File: config.mk
export PLATFORM = ihp-sg13g2
export DESIGN_NAME = vga_timing_gen
export DESIGN_NICKNAME = d
export VERILOG_FILES = /design/src/rtl/vga_timing_gen.sv
export SDC_FILE = /design/constraint.sdc
export NUM_CORES = 1
export LEC_CHECK = 0
export BUFFER_PORTS_ARGS = -buffer_cell sg13g2_buf_4
export CAP_MARGIN = 5
export CORE_UTILIZATION = 37
export DETAILED_ROUTE_END_ITERATION = 10
export PLACE_DENSITY = 0.52
export SETUP_SLACK_MARGIN = 0.1
export SYNTH_ARGS = -nofsm -noshare
export SYNTH_HDL_FRONTEND = slang
export SYNTH_SLANG_ARGS = --single-unit
File: constraint.sdc
create_clock -name clk -period 2.5 [get_ports clk]
set_input_delay 0.375 -clock clk [delete_from_list [all_inputs] [get_ports clk]]
set_output_delay 0.375 -clock clk [all_outputs]
set_load 0.005 [all_outputs]
File: src/rtl/vga_timing_gen.sv
// ============================================================================
// Module  : vga_timing_gen
// Brief   : Parametrised raster timing generator with pixel divider, lead-ahead
//           fetch coordinates and a scaled display window.
// Revision: 1.0 - initial release
// ============================================================================
`default_nettype none

module vga_timing_gen #(
  parameter int H_ACTIVE   = 640,
  parameter int H_FP       = 16,
  parameter int H_SYNC     = 96,
  parameter int H_BP       = 48,
  parameter int V_ACTIVE   = 480,
  parameter int V_FP       = 10,
  parameter int V_SYNC     = 2,
  parameter int V_BP       = 33,
  parameter bit HS_POL     = 1'b0,
  parameter bit VS_POL     = 1'b0,
  parameter int PIX_DIV    = 4,
  parameter int LEAD       = 8,
  parameter int WIN_X      = 64,
  parameter int WIN_Y      = 48,
  parameter int WIN_W      = 256,
  parameter int WIN_H      = 192,
  parameter int SCALE_LOG2 = 1,
  localparam int H_TOTAL   = H_ACTIVE + H_FP + H_SYNC + H_BP,
  localparam int V_TOTAL   = V_ACTIVE + V_FP + V_SYNC + V_BP,
  localparam int CW        = $clog2(H_TOTAL),
  localparam int RW        = $clog2(V_TOTAL)
) (
  input  logic          clk,
  input  logic          rst,
  input  logic          restart,
  output logic          pix_en,
  output logic [CW-1:0] col,
  output logic [RW-1:0] row,
  output logic          active,
  output logic          HSync,
  output logic          VSync,
  output logic          line_start,
  output logic          frame_start,
  output logic [15:0]   frame_cnt,
  output logic          fetch_valid,
  output logic [7:0]    fetch_x,
  output logic [7:0]    fetch_y
);

  localparam int DW = (PIX_DIV > 1) ? $clog2(PIX_DIV) : 1;

  localparam logic [DW-1:0] C_DIV_LAST = DW'(PIX_DIV - 1);
  localparam logic [CW-1:0] C_H_LAST   = CW'(H_TOTAL - 1);
  localparam logic [RW-1:0] C_V_LAST   = RW'(V_TOTAL - 1);
  localparam logic [CW-1:0] C_LEAD     = CW'(LEAD);
  localparam logic [31:0]   C_HA       = 32'(H_ACTIVE);
  localparam logic [31:0]   C_VA       = 32'(V_ACTIVE);
  localparam logic [31:0]   C_HS_BEG   = 32'(H_ACTIVE + H_FP);
  localparam logic [31:0]   C_HS_END   = 32'(H_ACTIVE + H_FP + H_SYNC);
  localparam logic [31:0]   C_VS_BEG   = 32'(V_ACTIVE + V_FP);
  localparam logic [31:0]   C_VS_END   = 32'(V_ACTIVE + V_FP + V_SYNC);
  localparam logic [31:0]   C_WX       = 32'(WIN_X);
  localparam logic [31:0]   C_WY       = 32'(WIN_Y);
  localparam logic [31:0]   C_WX_END   = 32'(WIN_X + (WIN_W << SCALE_LOG2));
  localparam logic [31:0]   C_WY_END   = 32'(WIN_Y + (WIN_H << SCALE_LOG2));

  if (LEAD >= H_TOTAL) begin : g_chk_lead
    $error("vga_timing_gen: LEAD must be smaller than H_TOTAL");
  end
  if ((WIN_X + (WIN_W << SCALE_LOG2) > H_ACTIVE) ||
      (WIN_Y + (WIN_H << SCALE_LOG2) > V_ACTIVE)) begin : g_chk_win
    $error("vga_timing_gen: scaled window exceeds the active area");
  end
  if ((WIN_W > 256) || (WIN_H > 256)) begin : g_chk_size
    $error("vga_timing_gen: window source size exceeds 256");
  end

  // {valid, x, y} for a fetch position; coordinates are forced to 0 outside the window
  function automatic logic [16:0] f_win(input logic [CW-1:0] h, input logic [RW-1:0] v);
    logic [31:0] hx, vy, dx, dy;
    hx = 32'(h);
    vy = 32'(v);
    dx = (hx - C_WX) >> SCALE_LOG2;
    dy = (vy - C_WY) >> SCALE_LOG2;
    if ((hx >= C_WX) && (hx < C_WX_END) && (vy >= C_WY) && (vy < C_WY_END))
      f_win = {1'b1, 8'(dx), 8'(dy)};
    else
      f_win = 17'd0;
  endfunction

  logic [DW-1:0] r_div;
  logic [CW-1:0] r_col, r_fh;
  logic [RW-1:0] r_row, r_fv;
  logic [15:0]   r_frame_cnt;
  logic          r_active, r_hsync, r_vsync;
  logic          r_fvalid;
  logic [7:0]    r_fx, r_fy;

  logic          w_pix_en, w_frame_wrap;
  logic [DW-1:0] w_div_nxt;
  logic [CW-1:0] w_col_nxt, w_fh_nxt;
  logic [RW-1:0] w_row_nxt, w_fv_nxt;
  logic [16:0]   w_win_nxt;

  assign w_pix_en     = (r_div == C_DIV_LAST);
  assign w_frame_wrap = w_pix_en && !restart && (r_col == C_H_LAST) && (r_row == C_V_LAST);

  always_comb begin
    w_div_nxt = r_div + DW'(1);
    w_col_nxt = r_col;
    w_row_nxt = r_row;
    w_fh_nxt  = r_fh;
    w_fv_nxt  = r_fv;
    if (restart) begin
      w_div_nxt = '0;
      w_col_nxt = '0;
      w_row_nxt = '0;
      w_fh_nxt  = C_LEAD;
      w_fv_nxt  = '0;
    end else if (w_pix_en) begin
      w_div_nxt = '0;
      w_col_nxt = (r_col == C_H_LAST) ? '0 : r_col + CW'(1);
      if (r_col == C_H_LAST)
        w_row_nxt = (r_row == C_V_LAST) ? '0 : r_row + RW'(1);
      // the fetch pair follows identical wrap rules, just LEAD ticks ahead
      w_fh_nxt = (r_fh == C_H_LAST) ? '0 : r_fh + CW'(1);
      if (r_fh == C_H_LAST)
        w_fv_nxt = (r_fv == C_V_LAST) ? '0 : r_fv + RW'(1);
    end
  end

  assign w_win_nxt = f_win(w_fh_nxt, w_fv_nxt);

  always_ff @(posedge clk or posedge rst) begin
    if (rst) begin
      r_div       <= '0;
      r_col       <= '0;
      r_row       <= '0;
      r_fh        <= C_LEAD;
      r_fv        <= '0;
      r_frame_cnt <= '0;
      r_active    <= 1'b1;
      r_hsync     <= ~HS_POL;
      r_vsync     <= ~VS_POL;
      {r_fvalid, r_fx, r_fy} <= f_win(C_LEAD, '0);
    end else begin
      r_div       <= w_div_nxt;
      r_col       <= w_col_nxt;
      r_row       <= w_row_nxt;
      r_fh        <= w_fh_nxt;
      r_fv        <= w_fv_nxt;
      if (w_frame_wrap)
        r_frame_cnt <= r_frame_cnt + 16'd1;
      // decoded from the next counter values so they line up with col/row
      r_active <= (32'(w_col_nxt) < C_HA) && (32'(w_row_nxt) < C_VA);
      r_hsync  <= ((32'(w_col_nxt) >= C_HS_BEG) && (32'(w_col_nxt) < C_HS_END)) ? HS_POL : ~HS_POL;
      r_vsync  <= ((32'(w_row_nxt) >= C_VS_BEG) && (32'(w_row_nxt) < C_VS_END)) ? VS_POL : ~VS_POL;
      {r_fvalid, r_fx, r_fy} <= w_win_nxt;
    end
  end

  assign pix_en      = w_pix_en;
  assign col         = r_col;
  assign row         = r_row;
  assign active      = r_active;
  assign HSync       = r_hsync;
  assign VSync       = r_vsync;
  assign line_start  = w_pix_en && (r_col == '0);
  assign frame_start = w_pix_en && (r_col == '0) && (r_row == '0);
  assign frame_cnt   = r_frame_cnt;
  assign fetch_valid = r_fvalid;
  assign fetch_x     = r_fx;
  assign fetch_y     = r_fy;

endmodule

`default_nettype wire
Word-level counts from Yosys, hierarchy flattened
Cells that the tools add are included.
{"block": "totals", "register_bits": 78, "input_bits": 3, "word_cells": 68}
{"block": "op_classes", "add_sub_neg": 8, "n_lt_le_gt_ge": 10, "eq_ne": 5, "mux": 19, "n_reduce_logical": 14}
{"operator": "two-way mux 10 bit", "n": 14}
{"operator": "adder 10 x 1 -> 10 bit, second input constant", "n": 4}
{"operator": "equality test 10 bit, second input constant", "n": 4}
{"operator": "less-than comparator 10 bit, second input constant", "n": 3}
{"operator": "less-than comparator 10 x 9 -> 1 bit, second input constant", "n": 3}
{"operator": "zero test 10 bit", "n": 2}
{"operator": "two-way mux 17 bit", "n": 1}
{"operator": "adder 16 x 1 -> 16 bit, second input constant", "n": 1}
{"operator": "logical AND 1 bit", "n": 11}
{"operator": ">= comparator 10 bit, second input constant", "n": 1}
{"operator": ">= comparator 10 x 6 -> 1 bit, second input constant", "n": 1}
{"operator": ">= comparator 10 x 7 -> 1 bit, second input constant", "n": 1}
{"operator": ">= comparator 10 x 9 -> 1 bit, second input constant", "n": 1}
{"operator": "subtractor 9 x 6 -> 9 bit, second input constant", "n": 1}
{"operator": "subtractor 9 x 7 -> 9 bit, second input constant", "n": 1}
{"operator": "two-way mux 2 bit", "n": 2}
{"operator": "adder 2 x 1 -> 2 bit, second input constant", "n": 1}
{"operator": "equality test 2 bit, second input constant", "n": 1}
{"operator": "two-way mux 1 bit", "n": 2}
{"operator": "zero test 1 bit", "n": 1}

Logic depth before layout (Yosys ltp)
Gate-level depths: netlist (run 1).
{"block": "logic_depth", "word_depth": 9, "mapped_depth": 10, "depth_no_buf": 5}

Worst setup path after synthesis (run 1)
OpenSTA, ideal clock, no wires.
{"block": "synth_timing", "path_type": "flip-flop to flip-flop", "startpoint": "register r_col[5] (netlist: col[5])", "endpoint": "register r_frame_cnt[9] (netlist: frame_cnt[9])", "setup_time_ns": 0.123, "arrival_time_ns": 1.270, "required_time_ns": 2.377, "slack_ns": 1.108, "stages_incl_launch_ff": 10, "n_path_buf": 4, "period_less_slack_ns": 1.392, "path_cell_list": "dfrbpq_1 > buf_4 > or3_1 > buf_1 > or4_1 > buf_4 > nor4_2 > buf_8 > nand4_1 > xnor2_1"}
{"block": "synth_via", "elab_chain_len": 3}
{"item": "start, declared", "line": "91", "text": "logic [CW-1:0] r_col, r_fh;"}
{"item": "start signal, assigned", "line": "147", "text": "r_col <= w_col_nxt;"}
{"item": "equality test 10 bit", "line": "105", "text": "assign w_frame_wrap = w_pix_en && !restart && (r_col == C_H_LAST) && (r_row == C_V_LAST);"}
{"item": "logical AND 1 bit (2 in a row)", "line": "105"}
{"item": "end signal, assigned", "line": "152", "text": "r_frame_cnt <= r_frame_cnt + 16'd1;"}
{"item": "end, declared", "line": "93", "text": "logic [15:0] r_frame_cnt;"}
No other way between the ends.
A chain may end at the register's enable or synchronous reset.

Final worst setup path (run 1)
{"block": "layout_timing", "startpoint": "register r_div[0]", "endpoint": "register r_fx[2] (netlist: fetch_x[2])"}
{"block": "layout_via", "elab_chain_len": 8, "word_cells_on_any_way": 14, "classes_between": "add/sub (1); order compare (4); eq/ne (1); mux (5); reduce/logical (3)"}
{"item": "start, declared", "line": "90", "text": "logic [DW-1:0] r_div;"}
{"item": "start signal, assigned", "line": "146", "text": "r_div <= w_div_nxt;"}
{"item": "equality test 2 bit (*)", "line": "104", "text": "assign w_pix_en = (r_div == C_DIV_LAST);"}
{"item": "two-way mux 10 bit", "line": "119", "text": "end else if (w_pix_en) begin"}
{"item": "two-way mux 10 bit", "line": "113", "text": "if (restart) begin"}
{"item": ">= comparator 10 x 7 -> 1 bit or less-than comparator 10 bit (tied branches)", "line": "84", "text": "if ((hx >= C_WX) && (hx < C_WX_END) && (vy >= C_WY) && (vy < C_WY_END))"}
{"item": "logical AND 1 bit (3 in a row)", "line": "84"}
{"item": "two-way mux 17 bit (*)", "line": "84"}
{"item": "net w_win_nxt[10]", "line": "102", "text": "logic [16:0] w_win_nxt;"}
{"item": "end signal, assigned", "line": "144", "text": "{r_fvalid, r_fx, r_fy} <= f_win(C_LEAD, '0);"}
{"item": "end signal, assigned", "line": "157", "text": "{r_fvalid, r_fx, r_fy} <= w_win_nxt;"}
{"item": "end, declared", "line": "96", "text": "logic [7:0] r_fx, r_fy;"}
Mark *: on every way through the listed nets, which the timed path passes. The rest lies on a longest branch.

==> flow_summary.json, run 1 <==
{
  "largest_area_contributor_in_the_synthesized_netlist": "sg13g2_dfrbpq_1",
  "synthTopCellsByArea": "sg13g2_dfrbpq_1 50%, sg13g2_xnor2_1 5.3%, sg13g2_nor2_1 3.7%",
  "initial_utilization_pct": 38.3,
  "power-per-cell-area_nw_per_um2": 341,
  "p_leak_nw": 739,
  "smallest_setup_slack_after_layout_ns": 0.693,
  "hold_viol_final": 0,
  "drc_errors": 0,
  "critical_path.endpoint_type": "register",
  "place.port_buffers": 61,
  "clock_tree.htree_level_count": 4,
  "cts_hold_repair.buffers": 0,
  "synth_cell_types": 29,
  "die_area_um2": 32100,
  "grt_setup_unrepaired": "no",
  "antenna_violations_before_repair": 0,
  "via_per_inst": 6.38,
  "worst_slew_pin_slew_ns": 0.773,
  "drt_wl_total_mm": 14.0,
  "rows": 37,
  "grt_pass1_wl_mm": 22.8,
  "drive_above_1_share_pct": 15.2,
  "violated_checks": "max-fanout violations",
  "crit_chain": "and2_1 > and4_1 > a21o_1 > nand4_1 > buf_1 > buf_1 > nor4_1",
  "tritoncts_clock_tree": "built",
  "instances_no_fill": 526,
  "n_antenna_cell": 0,
  "fmaxAchievable_ghz": 0.553,
  "hold-path-cell-count": 1,
  "cap_viol_max_count": 0,
  "grt_remaining_overflow": 0,
  "critical_path.slowest_cell": "sg13g2_and4_1",
  "post-cts-setup-buffer-count": 0,
  "cp.required_ns": 2.65,
  "clkTransAtPathRegs_ns": 0.03,
  "pins_over_their_fanout_limit": 1,
  "vias_in_the_first_global_route": 3451,
  "timing.critical_path.mode_cell": "sg13g2_buf_1",
  "clk_latency_ns": 0.30,
  "final_common_cell": "sg13g2_dfrbpq_1",
  "yosysTopAreaCellShare_pct": 49.8,
  "grt-busiest-layer": "Metal2",
  "post-place-ws_ns": 0.690,
  "synthCells": 454,
  "holdCritPathClass": "register to register",
  "drt_iter0_drc": 218,
  "fin_worst_skew_ns": 0.0102,
  "synth.ff_latch_count": 78,
  "cts_root_buf": "sg13g2_buf_8",
  "tritoncts.num_buffers": 17,
  "hpwl_mm": 10.6,
  "numPlacedInstances": 507,
  "utilization_pct": 45.4,
  "timing.critical_path.fanout_max": 8,
  "totalNegativeSetupSlack_ns": 0,
  "syn_area_um2": 7680,
  "final_max_slew_violation_count": 0,
  "well_tap_count": 0,
  "grt.metal2_usage_pct": 16.1,
  "place_congestion": 0.454,
  "detail_route.first_pass.iterations": 4,
  "total_via_count_after_detailed_routing": 3355,
  "grt_start_max_net_pins": 17,
  "totalPowerFinal_mw": 3.11,
  "seq_area_frac_synth_pct": 49.8,
  "criticalPathCategory": "register to register",
  "finalSetupViolCount": 0,
  "number_of_sinks_on_the_clock_net": 78,
  "postRouteAntennaNets": 0,
  "final.min_clock_period_ns": 1.81,
  "timing.reg2reg.worst_path_depth": 7,
  "ys.warnings.count": 1,
  "worst_path_largest_cell_delay_ns": 0.29,
  "die_w_um": 179,
  "outcome": "complete, but fails checks",
  "place_area_um2": 8360,
  "globalRouteTotalUtil_pct": 6.26,
  "grt_use_metal4_pct": 0,
  "synth.avg_cell_area_um2": 16.9,
  "area_growth_syn_to_layout_pct": 18.8,
  "routed_wire_length_per_instance_um": 26.5,
  "cts_max_path_buffers": 2,
  "net_count_synth": 457,
  "placeableCoreArea_um2": 20100,
  "ctsResizeCount": 0,
  "irDropWorstVdd_mv": 4.04,
  "slew_headroom_pct": 69.2,
  "timing.final.crit_share_pct": 72.3,
  "commonest_non_fill_non_tap_cells_in_the_layout": "78 x sg13g2_dfrbpq_1, 61 x sg13g2_buf_4, 39 x sg13g2_nor2_1",
  "layout.filler_cells": 1203,
  "fin_area_um2": 9120,
  "grt_use_metal3_pct": 9.62,
  "worst_hold_slack_ns": 0.276,
  "die_h_um": 179,
  "critPathArrivalTime_ns": 1.95,
  "start_kind": "register",
  "floorplan.io_pins": 62,
  "num-nets-final": 529
}
path summary, 6_finish.rpt:
check | start | endpoint | slack, ns
setup / recovery | r_div[0] | fetch_x[2] | 0.69
hold / removal | frame_cnt[15] | frame_cnt[15] | 0.28
setup reg to reg | r_div[0] | fetch_x[2] | 0.69
hold reg to reg | frame_cnt[15] | frame_cnt[15] | 0.28
max in group asynchronous | rst | fetch_x[3] | 1.52
min in group asynchronous | rst | frame_cnt[7] | 0.43
layer usage:
metal | vias up | wire length (um)
Metal5 | - | 0
Metal4 | 0 | 116
Metal3 | 44 | 6130
Metal2 | 1542 | 7710
Metal1 | 1769 | -
critical path, delay by kind of cell (launching register included):
kind / cells / cell delay, ns
simple gates: 4 / 0.92
flops: 1 / 0.26
buf+inv: 2 / 0.33
compound gates: 1 / 0.15
registers in the layout, indices dropped and copies added, names as in the netlist:
| name | flops |
|---|---|
| frame_cnt | 16 |
| col | 10 |
| r_fh | 10 |
| r_fv | 10 |
| row | 10 |
| fetch_x | 8 |
| fetch_y | 8 |
| r_div | 2 |
| HSync | 1 |
| VSync | 1 |
| active | 1 |
| fetch_valid | 1 |
Yosys cell counts:
cell / n
sg13g2_a21o_1: 4
sg13g2_a21oi_1: 13
sg13g2_a221oi_1: 3
sg13g2_and2_1: 16
sg13g2_and3_1: 7
sg13g2_and4_1: 12
sg13g2_buf_1: 18
sg13g2_buf_2: 13
sg13g2_buf_4: 10
sg13g2_buf_8: 3
sg13g2_dfrbpq_1: 78
sg13g2_inv_1: 19
sg13g2_mux2_1: 6
sg13g2_nand2_1: 33
sg13g2_nand2b_1: 4
sg13g2_nand3_1: 23
sg13g2_nand3b_1: 3
sg13g2_nand4_1: 19
sg13g2_nor2_1: 39
sg13g2_nor2b_1: 7
sg13g2_nor3_1: 23
sg13g2_nor4_1: 26
sg13g2_nor4_2: 2
sg13g2_o21ai_1: 10
sg13g2_or2_1: 9
sg13g2_or3_1: 3
sg13g2_or4_1: 6
sg13g2_xnor2_1: 28
sg13g2_xor2_1: 17
report_power, final:
group	internal (mW)	switching, mW	total, mW
combinational	0.0174	0.0332	0.0507
sequential	1.70	0.00650	1.70
clock	0.959	0.401	1.36
total	2.67	0.441	3.11
cell type report:
type | instances | area, um^2 | share of cell area [%]
clock buffers | 17 | 749 | 8.21
multi-input cells | 313 | 3290 | 36.1
clock inverters | 2 | 10.9 | 0.119
inverters | 19 | 103 | 1.13
repair buffers | 97 | 1150 | 12.6
flip-flops and latches | 78 | 3820 | 41.9
cells by family after synthesis:
group                  count (synthesis)  share of synthesized area [%]
multiplexers                           6                           1.42
AND/OR/NAND/NOR                      232                           29.0
buffers and inverters                 63                           7.39
AO/OA/AOI/OAI                         30                           3.95
XOR/XNOR                              45                           8.50
flip-flops                            78                           49.8
No activity file was read; power rests on OpenSTA's default activity.
==> run 2: changes to the inputs <==
- ABC_AREA: not set -> 1
- PLACE_DENSITY: 0.52 -> 0.53
- clock period: 2.5 -> 1.8 ns (I/O delays scaled with it)
==> flow_summary.json, run 2 <==
{
  "num-nets-final": 580,
  "place_congestion": 0.469,
  "finalSetupViolCount": 0,
  "critPathArrivalTime_ns": 1.83,
  "synth.avg_cell_area_um2": 15.4,
  "worst_slew_pin_slew_ns": 0.240,
  "irDropWorstVdd_mv": 5.53,
  "clkTransAtPathRegs_ns": 0.04,
  "synthCells": 453,
  "criticalPathCategory": "register to register",
  "fmaxAchievable_ghz": 0.616,
  "seq_area_frac_synth_pct": 54.9,
  "p_leak_nw": 631,
  "cts_max_path_buffers": 2,
  "ys.warnings.count": 1,
  "detail_route.first_pass.iterations": 4,
  "outcome": "complete, but fails checks",
  "well_tap_count": 0,
  "grt_setup_unrepaired": "yes",
  "synth.most_common_cell": "sg13g2_dfrbpq_1",
  "clk_latency_ns": 0.33,
  "totalNegativeSetupSlack_ns": 0,
  "cap_viol_max_count": 0,
  "antenna_violations_before_repair": 0,
  "hpwl_mm": 9.88,
  "critical_path.endpoint_type": "register",
  "instances_no_fill": 577,
  "crit_chain": "nand2_2 > buf_1 > nor2b_2 > nand3_1 > nor3_2 > nand3_1 > nand2b_1 > nand3_1 > nand2_1 > nor2b_2 > nand2_2 > buf_8 > nor2b_1",
  "net_count_synth": 456,
  "globalRouteTotalUtil_pct": 6.05,
  "dr_wl_metal3_mm": 5.96,
  "die_area_um2": 29600,
  "number_of_sinks_on_the_clock_net": 78,
  "drc_errors": 0,
  "power-per-cell-area_nw_per_um2": 410,
  "critical_path.slowest_cell": "sg13g2_dfrbpq_2",
  "utilization_pct": 48.0,
  "vias_in_the_first_global_route": 3330,
  "largest_area_contributor_in_the_synthesized_netlist": "sg13g2_dfrbpq_1",
  "synth_cell_types": 25,
  "numPlacedInstances": 536,
  "grt_start_max_net_pins": 17,
  "worst_path_largest_cell_delay_ns": 0.20,
  "timing.critical_path.mode_cell": "sg13g2_nand3_1",
  "grt_pass1_wl_mm": 20.3,
  "start_kind": "register",
  "fin_worst_skew_ns": 0.00480,
  "cp.required_ns": 2.01,
  "metal4_wirelength_um": 318,
  "ys_dominant_reg_cell": "sg13g2_dfrbpq_1",
  "largest_register_ffs": 16,
  "postRouteAntennaNets": 0,
  "via_per_inst": 5.75,
  "drt_iter0_drc": 182,
  "cp_top_family": "simple AND/OR/NAND/NOR gates",
  "rows": 35,
  "initial_utilization_pct": 38.5,
  "hold_viol_final": 0,
  "final_max_slew_violation_count": 0,
  "syn_area_um2": 6960,
  "wirelength_metal2_mm": 6.70,
  "timing.critical_path.buf_inv": 2,
  "timing.final.crit_share_pct": 90.2,
  "n_antenna_cell": 0,
  "place.port_buffers": 61,
  "commonest_non_fill_non_tap_cells_in_the_layout": "76 x sg13g2_inv_1, 72 x sg13g2_dfrbpq_1, 66 x sg13g2_nand2_1",
  "area_growth_syn_to_layout_pct": 24.7,
  "violated_checks": "max-fanout violations",
  "slew_headroom_pct": 90.4,
  "synth.ff_latch_count": 78,
  "synthTopCellsByArea": "sg13g2_dfrbpq_1 55%, sg13g2_nand2_1 7.2%, sg13g2_inv_1 6.0%",
  "synth.top_cells.by_count": "78 x sg13g2_dfrbpq_1, 77 x sg13g2_inv_1, 69 x sg13g2_nand2_1",
  "routed_wire_length_per_instance_um": 22.5,
  "placeableCoreArea_um2": 18100,
  "floorplan.io_pins": 62,
  "pins_over_their_fanout_limit": 1,
  "tritoncts_clock_tree": "built",
  "cts_hold_repair.buffers": 0,
  "layout.filler_cells": 1108,
  "grt_remaining_overflow": 0,
  "drt_wl_total_mm": 13.0,
  "die_w_um": 172,
  "tritoncts.num_buffers": 17,
  "drive_above_1_share_pct": 23.6,
  "cts_root_buf": "sg13g2_buf_4",
  "holdCritPathClass": "input port to register",
  "clock_tree.htree_level_count": 4,
  "die_h_um": 172,
  "final_common_cell": "sg13g2_inv_1",
  "final.min_clock_period_ns": 1.62,
  "yosysTopAreaCellShare_pct": 54.9,
  "total_via_count_after_detailed_routing": 3316,
  "timing.critical_path.fanout_max": 6
}
==> run 2: cell types whose count changed in the layout (fill, tap and decap cells not counted), moves of 17 or more <==
| cell | change |
|---|---|
| sg13g2_inv_1 | +55 |
| sg13g2_nand2_1 | +33 |
| sg13g2_nor4_1 | -23 |
| sg13g2_xnor2_1 | -18 |
| sg13g2_buf_8 | +17 |
==> run 2: what timing repair did <==
action / CTS / global route
pin swaps: 0 / 18
gates resized for setup: 1 / 24
endpoints found under the setup margin: 2 / 29
setup buffers: 0 / 22
==> run 2: per-layer routing <==
layer | up-vias | track usage, % | share of wire [%]
Metal4 | 0 | 0.0613 | 2.4
Metal2 | 1490 | 14.1 | 52
Metal5 | - | 0 | 0
Metal1 | 1754 | - | -
Metal3 | 72 | 10.4 | 46
==> run 2: report_power, final <==
| part | internal (mW) | switching (mW) |
|---|---|---|
| sequential | 2.35 | 0.00626 |
| clock | 0.673 | 0.456 |
| combinational | 0.0263 | 0.0504 |
==> run 2: per-stage QoR <==
stage,total power [mW],hold slack (ns),setup slack (ns),cell area [um^2]
3_3_place_gp,2.45,0.275,0.126,8000
3_5_place_dp,2.45,0.275,0.0691,8000
5_1_grt,3.67,0.0820,0.0675,8680
2_1_floorplan,2.41,0.268,0.365,6970
4_1_cts,3.58,0.0970,0.118,8410
6_report,3.56,0.104,0.176,8680
==> run 2: final timing paths <==
check                              start            end  slack, ns  cells past startpoint
max                             r_div[0]     fetch_y[4]       0.18                     13
min                              restart         row[8]       0.10                      2
max reg2reg                     r_div[0]     fetch_y[4]       0.18                     13
min reg2reg                frame_cnt[15]  frame_cnt[15]       0.28                      1
max in group asynchronous            rst         active       1.12                      4
min in group asynchronous            rst     fetch_x[3]       0.14                      2
==> run 2: final cells by class <==
class | instances | area [um^2] | area share (%)
Timing Repair Buffer | 110 | 1290 | 14.8
Clock inverter | 2 | 10.9 | 0.125
Sequential cell | 78 | 3830 | 44.1
Inverter | 77 | 425 | 4.89
Clock buffer | 17 | 392 | 4.51
Multi-Input combinational cell | 293 | 2740 | 31.5
==> run 2: cell families (layout without fill, tap and decap cells) <==
group	after synthesis	in the layout	share of synthesized area (%)
and+or+nand+nor	254	254	32.2
buffers and inverters	82	206	6.77
DFF	78	78	54.9
AOI/OAI and AO/OA	26	26	3.46
xor gates and xnor gates	13	13	2.71
==> run 3: changes to the inputs <==
- CORE_ASPECT_RATIO: not set -> 0.7
==> flow_summary.json, run 3 (synthesis results as in run 2) <==
{
  "place_congestion": 0.492,
  "via_per_inst": 5.61,
  "drt_wl_total_mm": 12.8,
  "clk_latency_ns": 0.30,
  "hpwl_mm": 9.96,
  "slew_headroom_pct": 90.1,
  "irDropWorstVdd_mv": 54.6,
  "grt_setup_unrepaired": "yes",
  "die_area_um2": 29800,
  "timing.final.crit_share_pct": 91.7,
  "clkTransAtPathRegs_ns": 0.03,
  "violated_checks": "max-fanout violations",
  "rows": 29,
  "grt_start_max_net_pins": 17,
  "outcome": "complete, but fails checks",
  "finalSetupViolCount": 0,
  "antenna_violations_before_repair": 0,
  "grt_pass1_wl_mm": 20.6,
  "holdCritPathClass": "input port to register",
  "final_max_slew_violation_count": 0,
  "cts_max_path_buffers": 2,
  "globalRouteTotalUtil_pct": 6.04,
  "criticalPathCategory": "register to register",
  "fmaxAchievable_ghz": 0.606,
  "grt_remaining_overflow": 0,
  "critPathArrivalTime_ns": 1.82,
  "well_tap_count": 0,
  "total_via_count_after_detailed_routing": 3243,
  "final_common_cell": "sg13g2_inv_1",
  "cap_viol_max_count": 0,
  "power-per-cell-area_nw_per_um2": 477,
  "area_growth_syn_to_layout_pct": 30.3,
  "timing.critical_path.fanout_max": 6,
  "placeableCoreArea_um2": 17900,
  "drt_iter0_drc": 114,
  "totalPowerFinal_mw": 4.32,
  "fin_worst_skew_ns": 0.0112,
  "n_antenna_cell": 0,
  "vias_in_the_first_global_route": 3318,
  "totalNegativeSetupSlack_ns": 0,
  "drc_errors": 0,
  "number_of_sinks_on_the_clock_net": 78,
  "detail_route.first_pass.iterations": 4,
  "critical_path.endpoint_type": "register",
  "smallest_setup_slack_after_layout_ns": 0.150,
  "cts_root_buf": "sg13g2_buf_8",
  "worst_hold_slack_ns": 0.135,
  "post-place-ws_ns": 0.0719,
  "p_leak_nw": 614,
  "layout.filler_cells": 1047,
  "die_h_um": 150,
  "hold_viol_final": 0,
  "floorplan.io_pins": 62,
  "initial_utilization_pct": 38.8,
  "drive_above_1_share_pct": 23.7,
  "start_kind": "register",
  "routed_wire_length_per_instance_um": 22.2,
  "place.port_buffers": 61,
  "tritoncts_clock_tree": "built",
  "pins_over_their_fanout_limit": 1,
  "final.min_clock_period_ns": 1.65,
  "commonest_non_fill_non_tap_cells_in_the_layout": "76 x sg13g2_inv_1, 75 x sg13g2_dfrbpq_1, 65 x sg13g2_nand2_1",
  "cp.required_ns": 1.97,
  "cts_hold_repair.buffers": 0,
  "largest_register_ffs": 16,
  "worst_slew_pin_slew_ns": 0.249,
  "tritoncts.num_buffers": 17,
  "clock_tree.htree_level_count": 4,
  "postRouteAntennaNets": 0,
  "num-nets-final": 581,
  "die_w_um": 199
}
## run 3: changes by cell type in the layout (fill, tap and decap cells not counted), moves of 2 or more
cell and delta:
sg13g2_buf_8 -14, sg13g2_buf_16 +16, sg13g2_nor2_2 +3, sg13g2_dfrbpq_2 -3
sg13g2_nor3_2 -3, sg13g2_buf_2 -2, sg13g2_nor2b_2 +2, sg13g2_nor2_1 -3
sg13g2_nor3_1 +3, sg13g2_nor2b_1 -2, sg13g2_dfrbpq_1 +3
## run 3: per-stage QoR
stage / util (%) / area (um^2) / std cells
after floorplan: - / 6970 / 453
after global routing: 50.6 / 9070 / 578
after detailed placement: 44.4 / 7960 / 531
after CTS: 48.7 / 8730 / 551
after global placement: 44.4 / 7960 / 531
final: 50.6 / 9070 / 578
## run 3: timing repair
action | in CTS | in global routing
setup buffers | 1 | 27
endpoints found under the hold margin | 0 | 0
resized for setup | 1 | 27
pin swaps | 1 | 13
endpoints found under the setup margin | 2 | 31
## run 3: worst paths after layout
path                          startpoint            end  cells after the start  slack [ns]
min                              restart       r_div[0]                      2        0.13
min reg2reg                frame_cnt[15]  frame_cnt[15]                      1        0.28
max in group asynchronous            rst   frame_cnt[8]                      4        1.04
max reg2reg                     r_div[0]     fetch_y[0]                     17        0.15
min in group asynchronous            rst         col[0]                      2        0.22
max                             r_div[0]     fetch_y[0]                     17        0.15
## run 3: power breakdown
part           total, mW  internal (mW)  switching [mW]
Clock               1.89           1.33           0.558
Sequential          2.36           2.35         0.00629
Combinational     0.0766         0.0271          0.0495
## run 3: layout make-up
cell class | instances | area [um^2] | share of cell area [%]
clock buffer | 17 | 749 | 8.26
clock inverter | 2 | 10.9 | 0.120
sequential | 78 | 3830 | 42.2
timing repair buffer | 111 | 1310 | 14.5
inverter | 77 | 425 | 4.68
multi-input combinational | 293 | 2750 | 30.3
## run 3: critical path: stages, from the launching register on
cell and delay, ns:
sg13g2_dfrbpq_2 0.19, sg13g2_nand2_2 0.07, sg13g2_buf_8 0.08, sg13g2_buf_1 0.07
sg13g2_nor2b_2 0.05, sg13g2_nand3_1 0.08, sg13g2_buf_4 0.10, sg13g2_nor3_2 0.11
sg13g2_nand3_1 0.16, sg13g2_buf_1 0.10, sg13g2_nand2_1 0.04, sg13g2_nor2b_2 0.05
sg13g2_nor2_1 0.07, sg13g2_nand2_1 0.06, sg13g2_nor2b_2 0.09, sg13g2_nand2_2 0.06
sg13g2_buf_8 0.09, sg13g2_nor2b_1 0.03
## run 3: routing by layer
metal	GRT usage, %	vias to the layer above	wire [um]	part of all wire (%)
Metal4	0	0	138	1.1
Metal3	11.2	32	6590	51
Metal1	-	1758	-	-
Metal2	13.1	1453	6110	48
Metal5	0	-	0	0
